<file path="src/rtl/dct_row_sequencer.sv">
// Row sequencer for an 8x8 DCT engine: drives loads, compute wait,
// output latch and write-back for eight rows of one 64-word block.
module dct_row_sequencer #(
  parameter int COMPUTE_CYC = 4
) (
  input  logic       clk,
  input  logic       clr_n,
  input  logic       start,
  input  logic       abort,
  output logic       clrReg,
  output logic [7:0] ldPIPOIn,
  output logic       loadOutReg,
  output logic [7:0] out_sel,
  output logic       addr_sel,
  output logic [5:0] rd_addr,
  output logic [5:0] wr_addr,
  output logic       mem_we,
  output logic       busy,
  output logic       done
);

  typedef enum logic [2:0] {
    IDLE    = 3'd0,
    CLR     = 3'd1,
    LOAD    = 3'd2,
    COMPUTE = 3'd3,
    LATCH   = 3'd4,
    STORE   = 3'd5,
    DONE    = 3'd6
  } state_t;

  localparam logic [3:0] CLAST = 4'(COMPUTE_CYC - 1);

  state_t     state, state_d;
  logic [3:0] cnt, cnt_d;
  logic [2:0] row, row_d;
  logic [5:0] rd_q, wr_q;

  always_ff @(posedge clk or negedge clr_n) begin
    if (!clr_n) begin
      state <= IDLE;
      cnt   <= '0;
      row   <= '0;
      rd_q  <= '0;
      wr_q  <= '0;
    end else begin
      state <= state_d;
      cnt   <= cnt_d;
      row   <= row_d;
      rd_q  <= rd_addr;
      wr_q  <= wr_addr;
    end
  end

  always_comb begin
    state_d    = state;
    cnt_d      = cnt;
    row_d      = row;
    clrReg     = 1'b0;
    ldPIPOIn   = '0;
    loadOutReg = 1'b0;
    out_sel    = '0;
    addr_sel   = 1'b0;
    mem_we     = 1'b0;
    done       = 1'b0;
    rd_addr    = rd_q;
    wr_addr    = wr_q;
    busy       = (state != IDLE) && (state != DONE);

    unique case (state)
      IDLE: begin
        if (start && !abort) begin
          state_d = CLR;
          row_d   = '0;
          cnt_d   = '0;
        end
      end
      CLR: begin
        clrReg  = 1'b1;
        state_d = LOAD;
        cnt_d   = '0;
      end
      LOAD: begin
        if (!cnt[3])
          rd_addr = {row, cnt[2:0]};
        // register strobe trails the read by one cycle (memory latency)
        if (cnt != 4'd0)
          ldPIPOIn = 8'(1) << (cnt[2:0] - 3'd1);
        if (cnt == 4'd8) begin
          state_d = COMPUTE;
          cnt_d   = '0;
        end else begin
          cnt_d = cnt + 4'd1;
        end
      end
      COMPUTE: begin
        if (cnt == CLAST) begin
          state_d = LATCH;
          cnt_d   = '0;
        end else begin
          cnt_d = cnt + 4'd1;
        end
      end
      LATCH: begin
        loadOutReg = 1'b1;
        state_d    = STORE;
        cnt_d      = '0;
      end
      STORE: begin
        out_sel  = 8'(1) << cnt[2:0];
        addr_sel = 1'b1;
        mem_we   = 1'b1;
        wr_addr  = {row, cnt[2:0]};
        if (cnt == 4'd7) begin
          cnt_d = '0;
          if (row == 3'd7) begin
            state_d = DONE;
          end else begin
            row_d   = row + 3'd1;
            state_d = CLR;
          end
        end else begin
          cnt_d = cnt + 4'd1;
        end
      end
      DONE: begin
        done    = 1'b1;
        state_d = IDLE;
      end
      default: begin
        state_d = IDLE;
      end
    endcase

    if (abort && busy) begin
      state_d = IDLE;
      row_d   = '0;
      cnt_d   = '0;
    end
  end

endmodule
</file>
<file path="config.mk">
export PLATFORM = ihp-sg13g2
export DESIGN_NAME = dct_row_sequencer
export DESIGN_NICKNAME = d
export VERILOG_FILES = /design/src/rtl/dct_row_sequencer.sv
export SDC_FILE = /design/constraint.sdc
export NUM_CORES = 1
export LEC_CHECK = 0
export ABC_AREA = 1
export BUFFER_PORTS_ARGS = -buffer_cell sg13g2_buf_2
export CORE_MARGIN = 24
export CORE_UTILIZATION = 41
export CTS_CLUSTER_SIZE = 4
export DETAILED_ROUTE_END_ITERATION = 16
export GPL_TIMING_DRIVEN = 1
export PLACE_DENSITY_LB_ADDON = 0.05
export SYNTH_ARGS = -nofsm -noshare
export SYNTH_HDL_FRONTEND = slang
export SYNTH_SLANG_ARGS = --single-unit
</file>
<file path="constraint.sdc">
create_clock -name clk -period 0.85 [get_ports clk]
set_input_delay 0.17 -clock clk [delete_from_list [all_inputs] [get_ports clk]]
set_output_delay 0.17 -clock clk [all_outputs]
set_load 0.02 [all_outputs]
</file>
; Word-level counts from Yosys, hierarchy flattened
; Cells that the tools add are included.
[classes]
add_sub_neg = 3
eq_ne = 16
shift = 2
muxes = 28
n_reduce_logical = 13
[op_table]
columns = op, count
row1 = two-way mux 3 bit, 10
row2 = two-way mux 8 bit, 3
row3 = two-way mux 4 bit, 5
row4 = case mux 4 bit (5 select lines), 1
row5 = two-way mux 6 bit, 3
row6 = inequality test 3 bit (second input constant), 6
row7 = case mux 3 bit (6 select lines), 1
row8 = left shift 1 x 3 -> 8 bit (first input constant), 2
row9 = == test 3 bit (second input constant), 4
row10 = AND reduction 4 bit, 2
row11 = == test 3 x 2 -> 1 bit (second input constant), 2
row12 = case mux 3 bit (2 select lines), 1
row13 = nonzero test 3 bit, 2
row14 = nonzero test 6 bit, 1
row15 = adder 4 x 1 -> 4 bit (second input constant), 1
row16 = == test 4 x 2 -> 1 bit (second input constant), 1
row17 = == test 4 x 3 -> 1 bit (second input constant), 1
row18 = == test 4 bit (second input constant), 1
row19 = two-way mux 1 bit, 4
row20 = nonzero test 4 bit, 1
row21 = adder 3 x 1 -> 3 bit (second input constant), 1
row22 = == test 3 x 1 -> 1 bit (second input constant), 1
row23 = logical AND 1 bit, 3
row24 = zero test 3 bit, 1
row25 = other kinds (4), 4
[totals]
regBits = 22
input_bits = 4
wordCells = 67

; Longest topological paths before layout
; Gate-level depths: netlist of the first run.
[depth]
word_depth = 5
ltp_mapped = 10

; Worst setup path before layout of the first run
; No wires, ideal clock.
[synth_path]
kind = register -> register
startpoint = register state[0]
endpoint = register wr_q[0]
arrival_ns = 0.865
required_time_ns = 0.661
slack_ns = -0.204
stages_incl_launch_ff = 6
path_buffers = 3
period_less_slack_ns = 1.054
cell_sequence = dfrbpq_1 -> buf_8 -> nand3_1 -> buf_4 -> buf_1 -> o21ai_1
[synth_via]
elab_chain_cells = 2
[synth_rtl]
columns = item, line
row1 = start: declaration, 34  ; state_t state, state_d;
row2 = start signal: assignment, 47  ; state <= state_d;
row3 = == test 3 bit, 70  ; unique case (state)
row4 = two-way mux 6 bit, 70
row5 = via wr_addr[0], 16  ; output logic [5:0] wr_addr,
row6 = end signal: assignment, 51  ; wr_q <= wr_addr;
row7 = end: declaration, 37  ; logic [5:0] rd_q, wr_q;
; The timed path passes the listed nets, and every way through them passes these cells.
; A chain may end at the register's enable or synchronous reset.

; Worst setup path after layout of the first run
[layout_path]
startpoint = register state[1]
endpoint = output wr_addr[4]
[layout_via]
elab_chain_cells = 2
[layout_rtl]
columns = item, line
row1 = == test 3 bit, 70
row2 = two-way mux 6 bit, 70
row3 = end: declaration, 16
; Every way passes these cells.

==> results of run 1 <==
-- area by class of cell --
class / instances / area [um2]
clock buffer: 6 / 79.83
fill: 297 / 1793
multi-input combinational: 137 / 1317
sequential: 22 / 1087
inverter: 22 / 150.6
timing repair buffer: 131 / 1441
clock inverter: 2 / 10.89
-- metal layers --
layer | routed length [um] | vias to the layer above
Metal5 | 0 | -
Metal4 | 89 | 0
Metal3 | 2508 | 24
Metal2 | 4161 | 746
Metal1 | - | 876
-- state kept, by name, indices dropped and copies added (netlist names) --
register	flops
row	3
rd_q	6
state	3
wr_q	6
cnt	4
-- worst max-delay path: stages, from the launching register on --
cell      delay (ns)
dfrbpq_2        0.23
inv_8           0.03
nand3_1         0.09
buf_4           0.12
buf_16          0.09
buf_16          0.07
nand2_2         0.03
o21ai_1         0.08
buf_2           0.12
-- cells in the final DEF, fill, tap and decap left out --
cell	n
nor4_1	1
buf_16	5
o21ai_1	15
nor3_2	11
nand2_2	16
inv_4	2
dfrbpq_1	17
a22oi_1	1
inv_8	1
a21oi_1	1
nor2_2	17
buf_1	73
inv_1	17
nand2_1	42
nand3_1	13
nand2b_1	4
a21oi_2	3
buf_4	10
mux2_1	1
buf_8	12
nor2_1	10
inv_2	4
buf_2	37
dfrbpq_2	5
nor2b_1	2
-- worst paths after layout --
path                                 startpoint                  to  slack [ns]  cells past startpoint
setup / recovery           state[1]$_DFFE_PN0P_          wr_addr[4]       -0.38                      8
hold / removal                            clr_n  row[2]$_DFFE_PN0P_        0.23                      1
setup reg to reg           state[1]$_DFFE_PN0P_  cnt[0]$_DFFE_PN0P_       -0.29                     11
hold reg to reg               wr_q[0]$_DFF_PN0_   wr_q[0]$_DFF_PN0_        0.31                      2
max in group asynchronous                 clr_n  cnt[2]$_DFFE_PN0P_        0.38                      2
min in group clk              wr_q[0]$_DFF_PN0_   wr_q[0]$_DFF_PN0_        0.31                      2
-- kinds of logic after synthesis --
family | count (synthesis)
AND/OR/NAND/NOR | 116
AO/OA/AOI/OAI | 20
multiplexers | 1
buffers and inverters | 30
flip-flops | 22
-- stage by stage --
step	std cells	area (um2)
after floorplan	189	2651
after global placement	281	3324
after detailed placement	281	3324
after CTS	309	3788
after global routing	320	4086
final	320	4086
-- repair_timing --
action,CTS,global route
pin swaps,8,9
setup buffers,21,15
gates resized for setup,30,26
setup endpoints to repair,54,56
hold buffers,0,0
-- synthesized netlist by cell type, drive strengths merged --
cell | number | area share
nand2b | 4 | 0.015
nor4 | 1 | 0.0044
inv | 22 | 0.054
buf | 8 | 0.061
nor3 | 11 | 0.043
nand3 | 13 | 0.047
dfrbpq | 22 | 0.43
o21ai | 15 | 0.054
nand2 | 58 | 0.18
nor2b | 2 | 0.0073
nor2 | 27 | 0.083
mux2 | 1 | 0.0073
a21oi | 4 | 0.015
a22oi | 1 | 0.0043
-- power groups by stage --
stage / registers, W / clock network (W) / logic [W]
after floorplan: 0.00183 / 0 / 0.00142
after global placement: 0.00189 / 0 / 0.00192
after detailed placement: 0.00190 / 0 / 0.00196
after CTS: 0.00186 / 0.000491 / 0.00238
after global routing: 0.00188 / 0.000539 / 0.00302
final: 0.00187 / 0.000485 / 0.00279
==> impl_metrics.toml, run 1 <==
[cells_and_area]
final_util = 0.6951
diodes = 0
syn_to_final_growth_pct = 63.31
layout-drive-gt1-share = 0.3844
layout.nets = 323

[sta]
skew_ns = 0.009451
hold_viol = 0
min_period_over_period = 1.445
drv_fanout = 0
fin_crit_ns = 1.228
setup_viol = 52
fin_ws_ns = -0.3783
setup_tns_ns = -13.95
maxSlewHeadroom = 0.9148
worst_pin_slew_ns = 0.2136
hold_slack_ns = 0.2303
fmax_mhz = 814.2
rsz0062_at_grt = "yes"
slew_violations = 0

[power_and_ir_drop]
p_leak_nw = 144.4
sw_frac_of_total = 0.3460
p_clk_frac = 0.094
ir_worst_vdd_uv = 13020
switchingPower_w = 0.001779
power_w = 0.005140
pwr-share-comb = 0.543
intPower_w = 0.003362
share_seq_of_total_power = 0.363
p_per_area_nw_per_um2 = 1258

[logic_synthesis]
syn_nets = 193
synth_seq_cells = 22
ys_seq_area_frac = 0.4308
syn_avg_cell_area_um2 = 13.24
synthSimpleGateAreaFrac = 0.3742
ys_warn_count = 1
synth-compound-area-share = 0.07323
synth_area_um2 = 2502
ys_types = 22
synth_xor_area_frac = 0
synth_mux_area_frac = 0.007252
synth_comb_area_leader = "simple AND/OR/NAND/NOR gates"
synth_cells = 189

[clock_network]
numCtsBuffers = 5
cts.sinks = 22
worst_setup_hold_path_clk_slew_ns = 0.05
insertion_delay_ns = 0.20
cts_tree = "built"
clockRootBuffer = "buf_4"
htreeDepth = 2
cts_buffer_depth = 2

[grt]
grt_usage = 0.05785
use_metal2 = 0.1655
grt_pass1_wl_um = 10200
antenna_found_initial = 0
grt_pass1_vias = 1564
overflow = 0
grt_busiest_layer = "Metal2"
grt_max_degree = 9
gr-usage-metal3 = 0.07687
grt_use_metal4 = 0

[routing]
drt.antenna.violating_nets = 0
routed_via_density = 5.144
drt_pass1_iterations = 4
drt_iter0_drc = 117
num_vias = 1646
wirelength_um = 6759
routedWlPerCell_um = 21.12
drc = 0

[critical_path]
cp_max_fo = 8
worst_ep_required_time_ns = 0.68
worstPathArrival_ns = 1.06
cp-start-kind = "flip-flop"
end_kind = "output port"
critical_path_class = "reg2out"

[floorplan]
ioPinCount = 38
dieArea_um2 = 15910
fp.dieH_um = 126.1
tapCellCount = 0
std_cell_rows = 20
die_x_um = 126.1
initial_core_util = 0.4256
core_um2 = 5879

[run]
cap_violations = 0

[run_status]
violations = "negative setup slack"
status = "finished with violations"

[place]
dp_slack_ns = -0.2197
io_buffer_count = 37
gp_congestion = 0.4964
dp_hpwl_um = 5127

[hold_path]
hp-class = "in2async"
(Power assumes the default switching activity.)
==> run 2, diff against run 1 <==
==> constraint.sdc (replaced) <==
create_clock -name clk -period 0.85 [get_ports clk]
set_input_delay 0.085 -clock clk [delete_from_list [all_inputs] [get_ports clk]]
set_output_delay 0.085 -clock clk [all_outputs]
set_load 0.02 [all_outputs]
==> run 2 against run 1 <==
Effect of this change: the run still ends with negative setup slack unresolved; register-to-register slack improved by 0.02 ns; sequential power about the same; fmax increased by 9.2%; critical endpoint is now state[2]$_DFFE_PN0P_; highest routed layer unchanged; cell count increased by 0.94%; via count increased by 3.1%; critical path depth increased by 2; critical path type is now reg2reg.
==> impl_metrics.toml, run 2 (synthesized netlist as in run 1, its figures left out) <==
[run_status]
status = "finished with violations"
violations = "negative setup slack"

[run]
cap_violations = 0

[routing]
routedWlPerCell_um = 22.41
num_vias = 1697
wl_metal3_um = 2816
drt_iter0_drc = 94
drt.antenna.violating_nets = 0
metal4_length_um = 297
wl_metal2_um = 4126
drt_pass1_iterations = 4
wirelength_um = 7240
routed_via_density = 5.254
drc = 0

[clock_network]
worst_setup_hold_path_clk_slew_ns = 0.06
cts.sinks = 22
cts_tree = "built"
htreeDepth = 2
cts_buffer_depth = 2
clockRootBuffer = "buf_4"
insertion_delay_ns = 0.20
numCtsBuffers = 5

[power_and_ir_drop]
pwr-share-comb = 0.557
ir_worst_vdd_uv = 15290
share_seq_of_total_power = 0.349
p_clk_frac = 0.094
power_w = 0.005313
p_per_area_nw_per_um2 = 1284
switchingPower_w = 0.001901
intPower_w = 0.003412
p_leak_nw = 145.5
sw_frac_of_total = 0.3577

[critical_path]
worstPathArrival_ns = 1.21
end_kind = "flip-flop"
cp_max_fo = 4
r2r_slack_ns = -0.27
cp-start-kind = "flip-flop"
critical_path_class = "reg2reg"
worst_ep_required_time_ns = 0.94

[cells_and_area]
mostFrequentLayoutCells = "buf_1 (66), buf_2 (42), nand2_1 (40)"
layout.nets = 326
largest_registers = "rd_q: 6 flops, wr_q: 6 flops, cnt: 4 flops"
final_util = 0.7037
layoutNonFillerInstCount = 323
diodes = 0
layout_commonest_cell = "buf_1"
layout-drive-gt1-share = 0.4211
syn_to_final_growth_pct = 65.34

[grt]
grt_pass1_vias = 1672
antenna_found_initial = 0
overflow = 0
grt_pass1_wl_um = 10610
grt_usage = 0.05983
grt_max_degree = 9

[sta]
fin_crit_ns = 1.125
worst_pin_slew_ns = 0.2010
rsz0062_at_grt = "yes"
min_period_over_period = 1.323
slew_violations = 0
setup_viol = 52
hold_viol = 0
setup_tns_ns = -10.31
drv_fanout = 0
skew_ns = 0.01365
fin_ws_ns = -0.2747
maxSlewHeadroom = 0.9198
fmax_mhz = 889.1

[floorplan]
core_um2 = 5879
std_cell_rows = 20
tapCellCount = 0
ioPinCount = 38
dieArea_um2 = 15910
initial_core_util = 0.4256
die_x_um = 126.1
fp.dieH_um = 126.1

[place]
place_inst = 281
io_buffer_count = 37
dp_hpwl_um = 4931
gp_congestion = 0.5076

[hold_path]
hp-class = "in2reg"
-- run 2: cell types whose count changed in the layout (fill, tap and decap cells not counted) --
cell / change
nand2_2: +2
inv_4: +1
buf_4: -1
inv_2: -1
buf_16: -4
buf_8: +10
buf_1: -7
buf_2: +5
a21oi_1: -1
a21oi_2: +1
nand2_1: -2
-- run 2: final timing paths --
kind | from | end | cells after the start
worst max-delay path | state[1]$_DFFE_PN0P_ | state[2]$_DFFE_PN0P_ | 10
worst min-delay path | abort | row[1]$_DFFE_PN0P_ | 4
worst max register to register | state[1]$_DFFE_PN0P_ | state[2]$_DFFE_PN0P_ | 10
worst min register to register | rd_q[2]$_DFF_PN0_ | rd_q[2]$_DFF_PN0_ | 2
max in group asynchronous | clr_n | row[0]$_DFFE_PN0P_ | 2
min in group asynchronous | clr_n | cnt[2]$_DFFE_PN0P_ | 1
-- run 2: per-stage QoR --
step           area [um2]  worst slack [ns]  hold WS, ns
6_report             4137           -0.2747       0.1247
5_1_grt              4137           -0.3633       0.1270
4_1_cts              3964           -0.2853       0.1359
3_5_place_dp         3311           -0.2134       0.2878
3_3_place_gp         3311           -0.1844       0.2819
2_1_floorplan        2680           -0.1373       0.1820
-- run 2: power groups by stage --
stage                     Clock (W)  Sequential (W)  Combinational [W]
after floorplan                   0         0.00183            0.00143
after global placement            0         0.00189            0.00195
after detailed placement          0         0.00189            0.00200
after CTS                  0.000499         0.00184            0.00266
after global routing       0.000563         0.00187            0.00323
final                      0.000500         0.00185            0.00296
-- run 2: metal layers --
| metal | global-route usage | vias up | part of all wire |
|---|---|---|---|
| Metal5 | 0 | - | 0 |
| Metal4 | 0.001180 | 0 | 0.041 |
| Metal3 | 0.08699 | 48 | 0.39 |
| Metal2 | 0.1602 | 769 | 0.57 |
| Metal1 | - | 880 | - |
-- run 2: critical path: stages, from the launching register on --
cell and delay [ns]:
dfrbpq_2 0.23, inv_8 0.03, nand3_1 0.10, buf_4 0.11, buf_1 0.09, buf_1 0.10
nor2_2 0.09, nor2_1 0.05, nor2_1 0.07, nand3_1 0.10, nand2_1 0.05
-- run 2: repair_timing --
item / in CTS / in global routing
pin swaps: 17 / 12
setup buffers: 30 / 8
setup endpoints to repair: 55 / 54
resized for setup: 51 / 25
hold buffers: 0 / 0
-- run 2: area by class of cell --
cell class / instances / area [um2]
inverter: 22 / 154.2
sequential: 22 / 1087
fill: 285 / 1742
clock buffer: 6 / 79.83
multi-input combinational: 137 / 1330
timing repair buffer: 134 / 1475
clock inverter: 2 / 10.89
==> run 3, diff against run 2 <==
--- a/config.mk
+++ b/config.mk
@@ -12,7 +12,8 @@
 export CTS_CLUSTER_SIZE = 4
 export DETAILED_ROUTE_END_ITERATION = 16
 export GPL_TIMING_DRIVEN = 1
-export PLACE_DENSITY_LB_ADDON = 0.05
+export PLACE_DENSITY = 0.67
+export SETUP_SLACK_MARGIN = 0.4
 export SYNTH_ARGS = -nofsm -noshare
 export SYNTH_HDL_FRONTEND = slang
 export SYNTH_SLANG_ARGS = --single-unit
==> run 3 against run 2 <==
Effect of this change: the run still ends with negative setup slack unresolved; fmax shrank 5.4%; power grew 2.1%; cell count grew 1.9%; core utilization grew 3.7 points; clock skew shrank 0.0065 ns.
==> impl_metrics.toml, run 3 (synthesized netlist as in run 1, its figures left out) <==
[run_status]
status = "finished with violations"
violations = "negative setup slack"

[clock_network]
clockRootBuffer = "buf_4"
cts_buffer_depth = 2
cts_tree = "built"
htreeDepth = 2
worst_setup_hold_path_clk_slew_ns = 0.04
insertion_delay_ns = 0.19
ctsHoldBuffers = 0
cts.sinks = 22
numCtsBuffers = 5

[grt]
antenna_found_initial = 0
grt_usage = 0.05887
grt_pass1_wl_um = 10490
grt_max_degree = 9
grt_pass1_vias = 1647
overflow = 0

[cells_and_area]
layout_commonest_cell = "buf_1"
diodes = 0
syn_to_final_growth_pct = 74.11
largest_registers = "rd_q: 6 flops, wr_q: 6 flops, cnt: 4 flops"
mostFrequentLayoutCells = "buf_1 (71), nand2_1 (36), buf_2 (36)"
final_util = 0.7410
layout.nets = 332
layout-drive-gt1-share = 0.4407
finalInstanceArea_um2 = 4356

[routing]
top_layer_used = "Metal4"
num_vias = 1670
drc = 0
drt_iter0_drc = 73
drt.antenna.violating_nets = 0
routed_via_density = 5.076
wirelength_um = 7015
metal4_length_um = 185
routedWlPerCell_um = 21.32
drt_pass1_iterations = 4
wl_metal2_um = 4304
wl_metal3_um = 2525

[sta]
worst_pin_slew_ns = 0.1905
min_period_over_period = 1.399
hold_viol = 0
maxSlewHeadroom = 0.9240
setup_tns_ns = -13.51
rsz0062_at_grt = "yes"
fin_crit_ns = 1.189
fin_ws_ns = -0.3391
fmax_mhz = 841.0
setup_viol = 56
drv_fanout = 0
slew_violations = 0
skew_ns = 0.007124

[critical_path]
cp_max_fo = 8
worstPathArrival_ns = 1.10
critical_path_class = "reg2out"
critPathMostFrequentCell = "buf_2"
reg2reg_from = "state[1]$_DFFE_PN0P_"
rr_worst_depth = 10
slowest_stage = "dfrbpq_2"
cp-start-kind = "flip-flop"
max_stage_delay_ns = 0.21
worstReg2RegEnd = "cnt[2]$_DFFE_PN0P_"
r2r_slack_ns = -0.29
end_kind = "output port"
path_cells = "buf_2 -> nor3_2 -> buf_2 -> inv_2 -> buf_8 -> nor3_2 -> buf_2"
worst_ep_required_time_ns = 0.76

[run]
cap_violations = 0

[place]
placed_area_um2 = 3404
io_buffer_count = 37
dp_hpwl_um = 4820
gp_congestion = 0.4949

[hold_path]
hp-class = "in2async"

[floorplan]
fp.dieH_um = 126.1
tapCellCount = 0
ioPinCount = 38
core_um2 = 5879
die_x_um = 126.1
dieArea_um2 = 15910
initial_core_util = 0.4256
std_cell_rows = 20

[power_and_ir_drop]
p_leak_nw = 137.2
power_w = 0.005424
p_per_area_nw_per_um2 = 1245
ir_worst_vdd_uv = 10880
==> run 3: metrics by stage <==
| step | worst slack [ns] | hold WS (ns) | cells |
|---|---|---|---|
| after floorplan | -0.1373 | 0.1820 | 189 |
| after global placement | -0.2359 | 0.2858 | 286 |
| after detailed placement | -0.2349 | 0.2873 | 286 |
| after CTS | -0.3114 | 0.1317 | 318 |
| after global routing | -0.3987 | 0.1326 | 329 |
| final | -0.3391 | 0.1267 | 329 |
==> run 3: worst max path at each step <==
stage,depth (start not counted),endpoint,start
global route,6,wr_addr[1],state[1]$_DFFE_PN0P_
detailed placement,9,state[0]$_DFFE_PN0P_,state[2]$_DFFE_PN0P_
floorplan,6,rd_q[0]$_DFF_PN0_,state[1]$_DFFE_PN0P_
CTS,8,out_sel[3],state[1]$_DFFE_PN0P_
global placement,10,state[0]$_DFFE_PN0P_,state[1]$_DFFE_PN0P_
finish,7,ldPIPOIn[5],state[2]$_DFFE_PN0P_
==> run 3: worst max-delay path, delay by kind of cell (launching register included) <==
family / cells / cell delay, ns
flip-flops: 1 / 0.21
buffers and inverters: 5 / 0.48
AND/OR/NAND/NOR: 2 / 0.24
==> run 3: what timing repair did <==
item	CTS	global route
pin swaps	14	22
setup buffers	24	11
gates resized for setup	30	49
endpoints found under the setup margin	56	56
==> run 3: area by class of cell <==
type,instances,area (um2)
clock buffers,6,79.83
repair buffers,140,1662
fillers,264,1522
inverters,22,163.3
multi-input cells,137,1355
flip-flops and latches,22,1085
clock inverters,2,10.89
==> run 3: report_power, final <==
group,internal (W),switching [W],total [W]
clock,0.000237,0.000238,0.000475
combinational,0.00155,0.00156,0.00311
sequential,0.00174,0.0000976,0.00184
total,0.00353,0.00189,0.00542
==> run 3: per-layer routing <==
layer | vias to the layer above | GRT usage
Metal3 | 32 | 0.08024
Metal1 | 890 | -
Metal2 | 748 | 0.1658
Metal4 | 0 | 0
Metal5 | - | 0
